==> config.mk <==
export PLATFORM = ihp-sg13g2
export DESIGN_NAME = score_leaderboard_flat
export DESIGN_NICKNAME = d
export VERILOG_FILES = /design/src/rtl/score_leaderboard_if.sv /design/src/rtl/score_leaderboard.sv /design/src/flat_wrapper.sv
export SDC_FILE = /design/constraint.sdc
export NUM_CORES = 1
export LEC_CHECK = 0
export ABC_AREA = 1
export BUFFER_PORTS_ARGS = -buffer_cell sg13g2_buf_4
export CORE_AREA = 20 20 248 308
export CTS_CLUSTER_SIZE = 8
export DETAILED_ROUTE_END_ITERATION = 10
export DIE_AREA = 0 0 268 328
export GPL_TIMING_DRIVEN = 1
export PLACE_DENSITY = 0.66
export SLEW_MARGIN = 0
export SYNTH_ARGS = -nofsm -noshare
export SYNTH_HDL_FRONTEND = slang
export SYNTH_SLANG_ARGS = --single-unit
==> constraint.sdc <==
create_clock -name clk -period 1.6 [get_ports clk]
set_clock_uncertainty 0.1 [all_clocks]
set_input_delay 0.08 -clock clk [delete_from_list [all_inputs] [get_ports clk]]
set_output_delay 0.08 -clock clk [all_outputs]
set_load 0.005 [all_outputs]
==> src/rtl/score_leaderboard_if.sv <==
// Submission / completion / rank-read bundle for score_leaderboard.
// master: the side issuing submissions and reads; slave: the leaderboard.
interface score_leaderboard_if #(
    parameter int N_ENTRIES    = 8,
    parameter int ID_DIGITS    = 4,
    parameter int SCORE_DIGITS = 2
);
    localparam int RANK_W = $clog2(N_ENTRIES);

    logic                      submit;
    logic                      is_guest;
    logic [4*ID_DIGITS-1:0]    sub_id;
    logic [4*SCORE_DIGITS-1:0] sub_score;
    logic                      clear;
    logic                      busy;
    logic                      done;
    logic                      inserted;
    logic [RANK_W-1:0]         ins_rank;
    logic [RANK_W-1:0]         rank_sel;
    logic                      rank_valid;
    logic [4*ID_DIGITS-1:0]    rank_id;
    logic [4*SCORE_DIGITS-1:0] rank_score;

    modport master (
        output submit, is_guest, sub_id, sub_score, clear, rank_sel,
        input  busy, done, inserted, ins_rank, rank_valid, rank_id, rank_score
    );

    modport slave (
        input  submit, is_guest, sub_id, sub_score, clear, rank_sel,
        output busy, done, inserted, ins_rank, rank_valid, rank_id, rank_score
    );
endinterface

==> src/rtl/score_leaderboard.sv <==
// Sorted top-N (player ID, BCD score) table. One submission at a time:
// CHECK validates BCD, SCAN finds the insertion rank (ties rank below),
// SHIFT pushes lower entries down one slot per cycle, WRITE places the entry.
// Completion is always at a fixed edge per outcome, independent of rank.
// Optional build macro SCORE_LEADERBOARD_GUEST_FILTER_EN rejects guest
// submissions in CHECK.
module score_leaderboard #(
    parameter int N_ENTRIES    = 8,
    parameter int ID_DIGITS    = 4,
    parameter int SCORE_DIGITS = 2
) (
    input logic                clk,
    input logic                rst,
    score_leaderboard_if.slave bus
);
    localparam int RANK_W   = $clog2(N_ENTRIES);
    localparam int ID_W     = 4 * ID_DIGITS;
    localparam int SC_W     = 4 * SCORE_DIGITS;
    localparam int RD_DEPTH = 1 << RANK_W;
    localparam logic [RANK_W-1:0] LAST = RANK_W'(N_ENTRIES - 1);

    typedef enum logic [2:0] {IDLE, CHECK, SCAN, SHIFT, WRITE, DONE} state_t;
    state_t state, nextState;

    logic [N_ENTRIES-1:0]           slotValid;
    logic [N_ENTRIES-1:0][ID_W-1:0] slotId;
    logic [N_ENTRIES-1:0][SC_W-1:0] slotScore;

    logic [ID_W-1:0]   newId;
    logic [SC_W-1:0]   newScore;
    logic [RANK_W-1:0] scanIdx;
    logic [RANK_W-1:0] shiftIdx;
    logic [RANK_W-1:0] hitIdx;
    logic              insFlag;
    logic              hit;
    logic              guestReject;

    logic              busyC, doneC, insertedC;
    logic [RANK_W-1:0] insRankC;

    // True when every nibble is a legal BCD digit.
    function automatic logic isBcd(input logic [ID_W+SC_W-1:0] v);
        logic ok;
        ok = 1'b1;
        for (int k = 0; k < (ID_W + SC_W) / 4; k++) begin
            if (v[4*k +: 4] > 4'd9) ok = 1'b0;
        end
        return ok;
    endfunction

`ifdef SCORE_LEADERBOARD_GUEST_FILTER_EN
    logic newGuest;

    // Guest flag is captured with the submission so CHECK sees a stable value.
    always_ff @(posedge clk or negedge rst) begin
        if (!rst)                                          newGuest <= 1'b0;
        else if (state == IDLE && !bus.clear && bus.submit) newGuest <= bus.is_guest;
    end

    assign guestReject = newGuest;
`else
    logic unusedGuest;
    assign unusedGuest = bus.is_guest;
    assign guestReject = 1'b0;
`endif

    // An empty slot or a strictly lower score is where the new entry goes.
    assign hit = !slotValid[scanIdx] || (slotScore[scanIdx] < newScore);

    // State register.
    always_ff @(posedge clk or negedge rst) begin
        if (!rst) state <= IDLE;
        else      state <= nextState;
    end

    // Next-state and handshake outputs.
    always_comb begin
        nextState = state;
        busyC     = (state != IDLE);
        doneC     = 1'b0;
        insertedC = 1'b0;
        insRankC  = '0;
        case (state)
            IDLE:  if (!bus.clear && bus.submit) nextState = CHECK;
            CHECK: nextState = (!isBcd({newId, newScore}) || guestReject) ? DONE : SCAN;
            SCAN: begin
                if (hit)                  nextState = (scanIdx == LAST) ? WRITE : SHIFT;
                else if (scanIdx == LAST) nextState = DONE;
            end
            SHIFT: if (shiftIdx == hitIdx + 1'b1) nextState = WRITE;
            WRITE: nextState = DONE;
            DONE: begin
                nextState = IDLE;
                doneC     = 1'b1;
                insertedC = insFlag;
                insRankC  = insFlag ? hitIdx : '0;
            end
            default: nextState = IDLE;
        endcase
    end

    // Table and working registers; the table only changes in IDLE (clear),
    // SHIFT and WRITE.
    always_ff @(posedge clk or negedge rst) begin
        if (!rst) begin
            slotValid <= '0;
            slotId    <= '0;
            slotScore <= '0;
            newId     <= '0;
            newScore  <= '0;
            scanIdx   <= '0;
            shiftIdx  <= '0;
            hitIdx    <= '0;
            insFlag   <= 1'b0;
        end else begin
            case (state)
                IDLE: begin
                    if (bus.clear) begin
                        slotValid <= '0;
                    end else if (bus.submit) begin
                        newId    <= bus.sub_id;
                        newScore <= bus.sub_score;
                        hitIdx   <= '0;
                        insFlag  <= 1'b0;
                    end
                end
                CHECK: scanIdx <= '0;
                SCAN: begin
                    if (hit) begin
                        hitIdx   <= scanIdx;
                        shiftIdx <= LAST;
                    end else begin
                        scanIdx <= scanIdx + 1'b1;
                    end
                end
                SHIFT: begin
                    slotValid[shiftIdx] <= slotValid[shiftIdx - 1'b1];
                    slotId[shiftIdx]    <= slotId[shiftIdx - 1'b1];
                    slotScore[shiftIdx] <= slotScore[shiftIdx - 1'b1];
                    shiftIdx            <= shiftIdx - 1'b1;
                end
                WRITE: begin
                    slotValid[hitIdx] <= 1'b1;
                    slotId[hitIdx]    <= newId;
                    slotScore[hitIdx] <= newScore;
                    insFlag           <= 1'b1;
                end
                default: ;
            endcase
        end
    end

    // Read view padded to a power of two so out-of-range ranks read as empty
    // without a compare; empty slots read as all-zero.
    logic [RD_DEPTH-1:0]           rdValid;
    logic [RD_DEPTH-1:0][ID_W-1:0] rdId;
    logic [RD_DEPTH-1:0][SC_W-1:0] rdScore;

    for (genvar g = 0; g < RD_DEPTH; g++) begin : gRd
        if (g < N_ENTRIES) begin : gSlot
            assign rdValid[g] = slotValid[g];
            assign rdId[g]    = slotValid[g] ? slotId[g]    : '0;
            assign rdScore[g] = slotValid[g] ? slotScore[g] : '0;
        end else begin : gPad
            assign rdValid[g] = 1'b0;
            assign rdId[g]    = '0;
            assign rdScore[g] = '0;
        end
    end

    logic            rankValidQ;
    logic [ID_W-1:0] rankIdQ;
    logic [SC_W-1:0] rankScoreQ;

    // Registered rank read for the display path.
    always_ff @(posedge clk or negedge rst) begin
        if (!rst) begin
            rankValidQ <= 1'b0;
            rankIdQ    <= '0;
            rankScoreQ <= '0;
        end else begin
            rankValidQ <= rdValid[bus.rank_sel];
            rankIdQ    <= rdId[bus.rank_sel];
            rankScoreQ <= rdScore[bus.rank_sel];
        end
    end

    assign bus.busy       = busyC;
    assign bus.done       = doneC;
    assign bus.inserted   = insertedC;
    assign bus.ins_rank   = insRankC;
    assign bus.rank_valid = rankValidQ;
    assign bus.rank_id    = rankIdQ;
    assign bus.rank_score = rankScoreQ;
endmodule

==> src/flat_wrapper.sv <==
// flat-port wrapper written by rule: the top's interface ports become plain ports
module score_leaderboard_flat 
#(
    parameter int N_ENTRIES    = 8,
    parameter int ID_DIGITS    = 4,
    parameter int SCORE_DIGITS = 2
)
  (clk, rst, bus_submit, bus_is_guest, bus_sub_id, bus_sub_score, bus_clear, bus_rank_sel, bus_busy, bus_done, bus_inserted, bus_ins_rank, bus_rank_valid, bus_rank_id, bus_rank_score);
  score_leaderboard_if #(.N_ENTRIES(N_ENTRIES), .ID_DIGITS(ID_DIGITS), .SCORE_DIGITS(SCORE_DIGITS)) bus_i ();
  input logic clk;
  input logic rst;
  input wire logic [$bits(bus_i.submit)-1:0] bus_submit;
  input wire logic [$bits(bus_i.is_guest)-1:0] bus_is_guest;
  input wire logic [$bits(bus_i.sub_id)-1:0] bus_sub_id;
  input wire logic [$bits(bus_i.sub_score)-1:0] bus_sub_score;
  input wire logic [$bits(bus_i.clear)-1:0] bus_clear;
  input wire logic [$bits(bus_i.rank_sel)-1:0] bus_rank_sel;
  output wire logic [$bits(bus_i.busy)-1:0] bus_busy;
  output wire logic [$bits(bus_i.done)-1:0] bus_done;
  output wire logic [$bits(bus_i.inserted)-1:0] bus_inserted;
  output wire logic [$bits(bus_i.ins_rank)-1:0] bus_ins_rank;
  output wire logic [$bits(bus_i.rank_valid)-1:0] bus_rank_valid;
  output wire logic [$bits(bus_i.rank_id)-1:0] bus_rank_id;
  output wire logic [$bits(bus_i.rank_score)-1:0] bus_rank_score;
  assign bus_i.submit = bus_submit;
  assign bus_i.is_guest = bus_is_guest;
  assign bus_i.sub_id = bus_sub_id;
  assign bus_i.sub_score = bus_sub_score;
  assign bus_i.clear = bus_clear;
  assign bus_i.rank_sel = bus_rank_sel;
  assign bus_busy = bus_i.busy;
  assign bus_done = bus_i.done;
  assign bus_inserted = bus_i.inserted;
  assign bus_ins_rank = bus_i.ins_rank;
  assign bus_rank_valid = bus_i.rank_valid;
  assign bus_rank_id = bus_i.rank_id;
  assign bus_rank_score = bus_i.rank_score;
  score_leaderboard #(.N_ENTRIES(N_ENTRIES), .ID_DIGITS(ID_DIGITS), .SCORE_DIGITS(SCORE_DIGITS)) u_core (.clk(clk), .rst(rst), .bus(bus_i));
endmodule
==> results of run 1 <==
[layer usage]
layer / vias to the layer above / global-route usage / share of wire
Metal2: 8129 / 0.293 / 0.44
Metal1: 7856 / - / -
Metal3: 1317 / 0.193 / 0.44
Metal4: 51 / 0.0201 / 0.12
Metal5: - / 0 / 0.0041
[cell families (layout without fill, tap and decap cells)]
group           after synthesis  count (layout)  share of synthesized area
xor+xnor                      2               2                    0.00101
flops                       262             262                      0.445
compound gates              693             693                      0.255
mux                           5               5                    0.00315
buf+inv                     360             726                      0.116
simple gates                620             620                      0.179
[layout make-up]
type,instances,area [um^2],share of cell area
sequential,262,12800,0.368
multi-input combinational,1320,12800,0.368
timing repair buffer,556,6260,0.179
clock buffer,49,2220,0.0637
inverter,120,746,0.0214
clock inverter,1,7.26,0.000208
[synth_stat cells, types with 2 or more instances]
master	number	area (um^2)
a21o_1	4	50.8
a21oi_1	130	1180
a21oi_2	3	43.5
a221oi_1	97	1410
a22oi_1	288	3120
and2_1	20	181
and3_1	18	229
buf_1	81	588
buf_16	6	272
buf_2	101	916
buf_4	42	610
buf_8	10	236
dfrbpq_1	262	12800
inv_1	107	582
inv_2	7	50.8
inv_4	3	32.7
inv_8	2	36.3
mux2_1	5	90.7
nand2_1	251	1820
nand2_2	40	435
nand2b_1	2	18.1
nand3_1	41	372
nor2_1	116	842
nor2_2	5	54.4
nor2b_1	15	136
nor2b_2	5	63.5
nor3_1	70	635
nor3_2	3	49.0
nor4_1	8	87.1
o21ai_1	171	1550
or2_1	25	227
[repair_timing]
action,CTS,global route
pin swaps,15,15
endpoints found under the setup margin,25,208
endpoints found under the hold margin,30,0
gates resized for setup,24,120
setup buffers,11,11
hold buffers,27,0
[sequential cells by signal (all words and copies together) (netlist names), 8 cells and up]
register	flops
u_core.slotId	128
u_core.slotScore	64
u_core.bus.rank_id	16
u_core.newId	16
u_core.bus.rank_score	8
u_core.newScore	8
u_core.rdValid	8
[stage by stage]
step	instance area [um^2]	setup WS, ps	hold WS [ps]
after CTS	34300	-84.1	13.1
after floorplan	28800	46.8	77.0
after global placement	31500	-62.0	161
after detailed placement	31500	-113	162
final	34900	-110	51.7
after global routing	34900	-174	43.3
[power by group]
| group | switching (mW) | internal (mW) |
|---|---|---|
| registers | 0.867 | 11.3 |
| logic | 6.48 | 4.00 |
| clock network | 2.18 | 4.45 |
[tightest hold or removal path, cell delays in order]
cell and delay [ps]:
buf_4 60, nor2b_1 70, nor2_1 120, a21oi_1 50
[worst min-delay path by stage]
stage / from / to / cells after the start
floorplan: rst / u_core.bus.rank_id[0] / 0
global placement: bus_sub_score[3] / u_core.newScore[3] / 3
detailed placement: bus_sub_score[7] / u_core.newScore[7] / 3
CTS: bus_submit / u_core.state[1] / 4
global route: bus_rank_sel[1] / u_core.bus.rank_score[3] / 4
finish: bus_submit / u_core.state[1] / 4
==> metrics, run 1 <==
core footprint=64,500 um^2; syn_area_per_cell=roughly 15 um^2; worst reg2reg endpoint=u_core.hitIdx[1]; cell count after synthesis=1,942; # diodes=0; Top cell by count, worst path=nand2_2; fin crit share=1.07; Final Core Density=0.541; # DRC=0; tap cell count=0; leading cell type in the layout, fill and taps excluded=a22oi_1; Worst setup startpoint=u_core.scanIdx[2]; # IOs=63; area delta synth->final=21.1%; Slowest Stage Delay on Critical Path=240 ps; drt pass-1 iters=5; Post-Syn Area=28,800 um^2; Die H=328 um; final number of hold-violating endpoints=0; failing checks=negative setup slack; Clock Sink Count=262; leakage=around 2100 nW; Data required, critical path=1660 ps; Final Total Pwr=29.3 mW; die area=87,900 um^2; first-pass GRT wire length=125,000 um; fin nets=2,334; Initial Util=0.447; DR vias=17,400; Crit. path cell count=16; # port buffers=a little over 60; Fillers=3,599; Worst-path clk slew=around 20 ps; CP endpoint kind=flop; total CTS buffers=42; dpl cells=2,210; gpl congestion=0.563; Top delay family on crit path=simple AND/OR/NAND/NOR gates; Final HPWL DP=64,400 um; antenna violations before repair=0; clock root cell=buf_16; DR iter-0 viols=1,662; max-fanout violation count=0; Worst Hold Class=in2reg; Non-Filler Instances=2,308; startpoint types=flop; Setup violations, final=11; type of the worst setup path=reg2reg; outcome=complete, but fails checks; flops & latches, synth=about 260; post-layout min period=between 1500 and 2000 ps; largest net degree at the start of global routing=9; layout cell share with drive strength beyond 1=0.203; CTS max path bufs=3; Die W=268 um; crit-path max FO=8; actual slew at the worst max-slew pin=roughly 390 ps; Cell variety after synth=35; Slowest cell on crit path=dfrbpq_2; Yosys warnings=1; Seq/Total Area, Yosys=0.445; global route overflow=0; Final WS setup=-110 ps; CTS tree=built; Mapped Nets=1,974; wire length on Metal4=between 10,000 and 15,000 um; fmax=slightly below 0.6 GHz; VDD IR-drop max=14.6 mV; RSZ-0062 raised after global routing=yes; crit path to=u_core.hitIdx[1]; Max Transition Viols Final=0; wl on Metal2=37,000 um; Worst Reg2Reg Path Length in Cells=16; R2R Setup Slk=-110 ps; most frequent cells in the layout=a22oi_1, dfrbpq_1, nand2_1; WL Metal3=roughly 37,000 um; Slew HR=0.846; H-tree depth=3; final setup TNS=-1010 ps; Via-to-Cell Ratio=7.52; Worst-Skew Late Latency=270 ps; FP Rows=75; Cell Pwr Density=approximately 840 nW/um^2; vias in the first global route=16,500; GRT Total Usage=0.123; ys flop type=dfrbpq_1; sequence of cells on the critical path=buf_8 > buf_8 > o21ai_1 > a21oi_1 > nand2b_1 > a22oi_1 > nand2_2 > nand2_2 > nand2_2 > nand2_2 > nand2_2 > nand3_1 > buf_4 > nand2_2 > nand2_2 > nand2_2; Total Routed Length=approximately 85,000 um; reg2reg start=u_core.scanIdx[2]; Data arrival, critical path=1770 ps; Avg WL per Cell=36.7 um; Routed Antenna Nets=0; Buf/Inv on CP=3; maxcap violations=0
Note: power is estimated with default switching activity, not from simulation.
==> run 2, diff against run 1 <==
Settings changed: CORE_AREA 20 20 248 308 to 20 20 236 293, DIE_AREA 0 0 268 328 to 0 0 256 313, GPL_TIMING_DRIVEN 1 to 0, PLACE_DENSITY 0.66 to 0.73.
==> run 2 against run 1 <==
  * The flow still finishes with violations (negative setup slack)
  * Utilization grew 14 points
  * Global-route usage grew 5.5 points
  * Clock power shrank 6.0%
  * Largest cell class is now multi-input gates
  * Power grew 20%
  * Die area shrank 8.8%
==> metrics, run 2 (same netlist as run 1, synthesis figures left out) <==
outcome=complete, but fails checks; failing checks=negative setup slack; Avg WL per Cell=50.4 um (+37%); Max Transition Viols Final=0 (unchanged); Worst Reg2Reg Path Length in Cells=16 (unchanged); antenna violations before repair=0 (unchanged); CTS tree=built; actual slew at the worst max-slew pin=351 ps (-35.3 ps); max-fanout violation count=0 (unchanged); Clock Sink Count=262 (unchanged); WHS Path Cells=3 (-1); CP endpoint kind=flop; die area=80,100 um^2 (-8.8%); Die H=313 um (-4.6%); core footprint=57,800 um^2 (-10%); sequence of cells on the critical path=buf_16 > buf_8 > buf_8 > buf_8 > buf_8 > buf_4 > buf_2 > a21oi_1 > o21ai_1 > a21o_1 > a21oi_2 > nand3_1 > buf_8 > nand2_2 > nand2_2 > nand2_2; DR iter-0 viols=3,215 (+93%); Final WS setup=-338 ps (-228 ps); startpoint types=flop; most frequent cells in the layout=a22oi_1, dfrbpq_1, nand2_1; Total Routed Length=119,000 um (+41%); H-tree depth=3 (unchanged); Slew HR=0.860 (+0.0141); Final HPWL DP=82,900 um (+29%); hold endpoint=u_core.bus.rank_valid; Slowest cell on crit path=dfrbpq_2; fmax=0.516 GHz (-12%); Worst Hold Class=in2reg; post-layout min period=1940 ps (+228 ps); CTS max path bufs=3 (unchanged); Initial Util=0.499 (+0.0515); layout cell share with drive strength beyond 1=0.275 (+0.0724); RSZ-0062 raised after global routing=yes; # DRC=0 (unchanged); cell area after layout=39,300 um^2 (+12%); VDD IR-drop max=17.1 mV (+17%); Routed Antenna Nets=0 (unchanged); Slowest Stage Delay on Critical Path=200 ps (-40 ps); FP Rows=71 (-5.3%); type of the worst setup path=reg2reg; Cell Pwr Density=897 nW/um^2 (+7.1%); Reg with most FFs=u_core.slotId; Setup violations, final=200 (+189); leading cell type in the layout, fill and taps excluded=a22oi_1; hold_sp=bus_rank_sel[2]; DR vias=20,200 (+17%); worst reg2reg endpoint=u_core.scanIdx[2]; # port buffers=58 (-4.9%); leakage=1590 nW (-24%); Non-Filler Instances=2,369 (+2.6%); Data arrival, critical path=2030 ps (+260 ps); GRT Total Usage=0.179 (+0.0555); global route overflow=0 (unchanged); Worst-path clk slew=30 ps (about the same); Buf/Inv on CP=8 (+5); total CTS buffers=42 (unchanged); # IOs=63 (unchanged); dpl cells=2,198 (-0.54%); Largest register FFs=128 (unchanged); Die W=256 um (-4.5%); fin nets=2,395 (+2.6%); largest registers=u_core.slotId x128, u_core.slotScore x64; crit-path max FO=8 (unchanged); Data required, critical path=1690 ps (+30 ps); Cell Area, Placed=31,100 um^2 (-1.1%); Final Core Density=0.679 (+0.138); first-pass GRT wire length=155,000 um (+24%); area delta synth->final=36.1%; final number of hold-violating endpoints=0 (unchanged); fin crit share=1.21 (+0.142); gpl congestion=0.607 (+7.9%); Top cell by count, worst path=buf_8; Via-to-Cell Ratio=8.55 (+14%); R2R Setup Slk=-340 ps (-230 ps); drt pass-1 iters=6 (+1); largest net degree at the start of global routing=9 (unchanged); reg2reg start=u_core.scanIdx[2]; Top delay family on crit path=buffers and inverters; tap cell count=0 (unchanged); final setup TNS=-15,950 ps (-14,940 ps); maxcap violations=0 (unchanged); clock root cell=buf_8; vias in the first global route=17,800 (+8.3%); Worst-Skew Late Latency=330 ps (+60 ps); # diodes=0 (unchanged)
-- run 2: routing by layer --
layer	routed length [um]	track usage
Metal4	29700	0.0942
Metal3	43400	0.247
Metal5	3010	0.00544
Metal2	43300	0.394
-- run 2: area by class of cell --
cell class,instances,area (um^2)
repair buffers,388,6350
plain buffers,229,3980
inverters,120,851
clock buffers,49,2030
flip-flops and latches,262,12800
multi-input cells,1320,13200
fillers,2443,18600
clock inverters,1,7.26
-- run 2: worst min-delay path, cell delays in order --
cell and delay [ps]:
buf_1 210, nor3_1 100, or2_1 120
-- run 2: worst max-delay path by stage --
stage	startpoint	cells after the start	end	slack, ps
3_5_place_dp	u_core.scanIdx[2]	21	u_core.scanIdx[2]	-1380
6_report	u_core.scanIdx[2]	16	u_core.scanIdx[2]	-340
3_3_place_gp	rst	1	u_core.newId[3]	-620
2_1_floorplan	u_core.scanIdx[0]	23	u_core.scanIdx[1]	50
4_1_cts	u_core.scanIdx[2]	19	u_core.hitIdx[0]	-300
5_1_grt	u_core.scanIdx[2]	21	u_core.scanIdx[2]	-460
-- run 2: what timing repair did --
item	in CTS	in global routing
setup buffers	65	44
pin swaps	63	112
hold buffers	26	0
setup endpoints to repair	237	235
resized for setup	466	263
endpoints found under the hold margin	25	0
-- run 2: power breakdown --
part,internal [mW],switching [mW]
logic,7.75,9.08
clock network,4.03,2.20
registers,11.3,0.902
-- run 2: per-stage QoR --
step           setup slack [ps]  power (mW)  hold slack (ps)
2_1_floorplan              46.8        17.7             77.0
3_3_place_gp               -617        21.0              161
3_5_place_dp              -1380        21.8              160
4_1_cts                    -299        31.2             95.3
5_1_grt                    -463        35.7              119
6_report                   -338        35.2              138
==> run 3, diff against run 2 <==
Settings changed: CTS_CLUSTER_SIZE 8 to 6, HOLD_SLACK_MARGIN from default to 0.15.
==> run 3 against run 2 <==
  * The flow still finishes with violations (negative setup slack)
  * Hold slack improved by 16 ps
  * Worst setup slack got worse by 14 ps
  * Non-clock buffer count rose by 19
  * Register-to-register slack barely moved
  * Routed wire length rose by 2.0%
  * Via count rose by 1.0%
  * Cell count rose by 1.1%
  * Sequential cell count did not move
  * Largest cell class unchanged
==> metrics, run 3 (same netlist as run 1, synthesis figures left out) <==
# IOs=63 (unchanged); startpoint types=flop; # diodes=0 (unchanged); outcome=complete, but fails checks; Cell Pwr Density=928 nW/um^2 (+3.4%); fin nets=2,425 (+1.3%); Setup violations, final=222 (+11%); global route overflow=0 (unchanged); gpl congestion=0.607 (unchanged); DR vias=20,500 (+1.0%); Final HPWL DP=82,900 um (unchanged); Worst-Skew Late Latency=340 ps (about the same); type of the worst setup path=reg2reg; failing checks=negative setup slack; largest registers=u_core.slotId x128, u_core.slotScore x64; total CTS buffers=53 (+26%); WHS Path Cells=6 (+3); Max Transition Viols Final=0 (unchanged); Worst Reg2Reg Path Length in Cells=21 (+5); final number of hold-violating endpoints=0 (unchanged); Die H=313 um (unchanged); actual slew at the worst max-slew pin=358 ps (+6.71 ps); Clock Sink Count=262 (unchanged); Largest register FFs=128 (unchanged); share of total power in the clock network=0.193 (+0.016); Routed Antenna Nets=0 (unchanged); # port buffers=58 (unchanged); Sw Share=0.342 (-0.00379); tap cell count=0 (unchanged); GRT Total Usage=0.184 (+0.00466); max-fanout violation count=0 (unchanged); Worst Hold Class=in2reg; hold_sp=bus_submit; # DRC=0 (unchanged); post-layout min period=1950 ps (+13.5 ps); Final Core Density=0.689 (+0.0103); Final WS setup=-351 ps (-13.5 ps); CTS max path bufs=3 (unchanged); Reg with most FFs=u_core.slotId; Worst-path clk slew=20 ps (about the same); Data required, critical path=1700 ps (about the same); most frequent cells in the layout=a22oi_1, dfrbpq_1, buf_1; combinational share of power=0.477 (about the same); pre-CTS setup slack=-1380 ps (unchanged); core footprint=57,800 um^2 (unchanged); RSZ-0062 raised after global routing=yes; fin crit share=1.22 (+0.00845); Cell Area, Placed=31,100 um^2 (unchanged); maxcap violations=0 (unchanged); Initial Util=0.499 (unchanged); Total Routed Length=122,000 um (+2.0%); Final Total Pwr=37.0 mW (+4.9%); Internal Power=24.3 mW (+5.5%); first-pass GRT wire length=159,000 um (+2.8%); DR iter-0 viols=3,403 (+5.8%); VDD IR-drop max=40.5 mV (+140%); Avg WL per Cell=50.8 um (+0.81%); area delta synth->final=38.2%; leakage=1580 nW (-1.0%); clock root cell=buf_8; Worst setup startpoint=u_core.scanIdx[2]; vias in the first global route=18,200 (+2.1%); crit-path max FO=8 (unchanged); antenna violations before repair=0 (unchanged); layout cell share with drive strength beyond 1=0.287 (+0.0115); leading cell type in the layout, fill and taps excluded=a22oi_1; Slew HR=0.857 (-0.00268); Net Switching=12.6 mW (+3.8%); H-tree depth=3 (unchanged); cell area after layout=39,900 um^2 (+1.5%); Via-to-Cell Ratio=8.54 (-0.13%); CP endpoint kind=flop; part of the power in registers=0.330 (-0.015); die area=80,100 um^2 (unchanged); CTS tree=built; reg2reg start=u_core.scanIdx[2]; fmax=0.513 GHz (-0.69%); FP Rows=71 (unchanged); Data arrival, critical path=2050 ps (+20 ps); largest net degree at the start of global routing=9 (unchanged); Die W=256 um (unchanged); drt pass-1 iters=7 (+1)
## run 3: cell types whose count changed in the layout (fill, tap and decap cells not counted), moves of 5 or more
| cell | previous run | this run |
|---|---|---|
| buf_1 | 200 | 205 |
| buf_16 | 106 | 111 |
| buf_2 | 87 | 92 |
| buf_4 | 104 | 111 |
| nand2_1 | 204 | 192 |
| nand2_2 | 87 | 99 |
## run 3: metal layers
metal | track usage | routed length (um)
Metal5 | 0.00505 | 3430
Metal3 | 0.251 | 43500
Metal2 | 0.405 | 43300
Metal4 | 0.101 | 31600
## run 3: worst paths after layout
| path | end | slack [ps] |
|---|---|---|
| setup / recovery | u_core.scanIdx[2] | -350 |
| hold / removal | u_core.newScore[1] | 150 |
| setup reg to reg | u_core.scanIdx[2] | -350 |
| hold reg to reg | u_core.slotId[88] | 200 |
| max in group asynchronous | u_core.slotScore[45] | 420 |
| min in group asynchronous | u_core.slotScore[26] | 160 |
## run 3: layout make-up
class / count / area, um^2
Buffer: 227 / 3800
Clock buffer: 57 / 2390
Clock inverter: 1 / 7.26
Fill cell: 2370 / 18000
Inverter: 120 / 851
Multi-Input combinational cell: 1320 / 13300
Sequential cell: 262 / 12800
Timing Repair Buffer: 409 / 6690
## run 3: critical path: stages (launching register included)
cell      delay, ps
dfrbpq_2        210
buf_16           90
inv_8            20
buf_16           70
buf_16           70
buf_16           70
buf_16           80
o21ai_1         120
a21oi_1          90
nand3b_1        120
buf_4           100
nor2_2           60
nor2_2           40
nand2_2          40
nand2_2          40
nand2_2          30
nand2_2          60
nand3_1          80
buf_8           110
nand2_2          90
nand2_2          50
nand2_2          70
## run 3: timing repair
item / CTS / global route
cloned: 0 / 0
resized for setup: 556 / 195
pin swaps: 98 / 117
setup buffers: 75 / 56
endpoints found under the setup margin: 236 / 243
hold buffers: 27 / 0
hold endpoints to repair: 41 / 0
## run 3: stage by stage
step                hold slack, ps  cells  TNS (ps)
global route                   189   2396    -33040
detailed placement             160   2198   -140030
CTS                            162   2348     -8440
floorplan                     77.0   1942         0
finish                         154   2396    -22750
global placement               161   2000   -139710
## run 3: power groups by stage
stage | logic (mW) | clock network (mW) | registers, mW
after floorplan | 5.91 | 0 | 11.8
after global placement | 8.88 | 0 | 12.1
after detailed placement | 9.72 | 0 | 12.1
after CTS | 14.3 | 6.96 | 12.1
after global routing | 18.0 | 7.26 | 12.3
final | 17.6 | 7.12 | 12.2
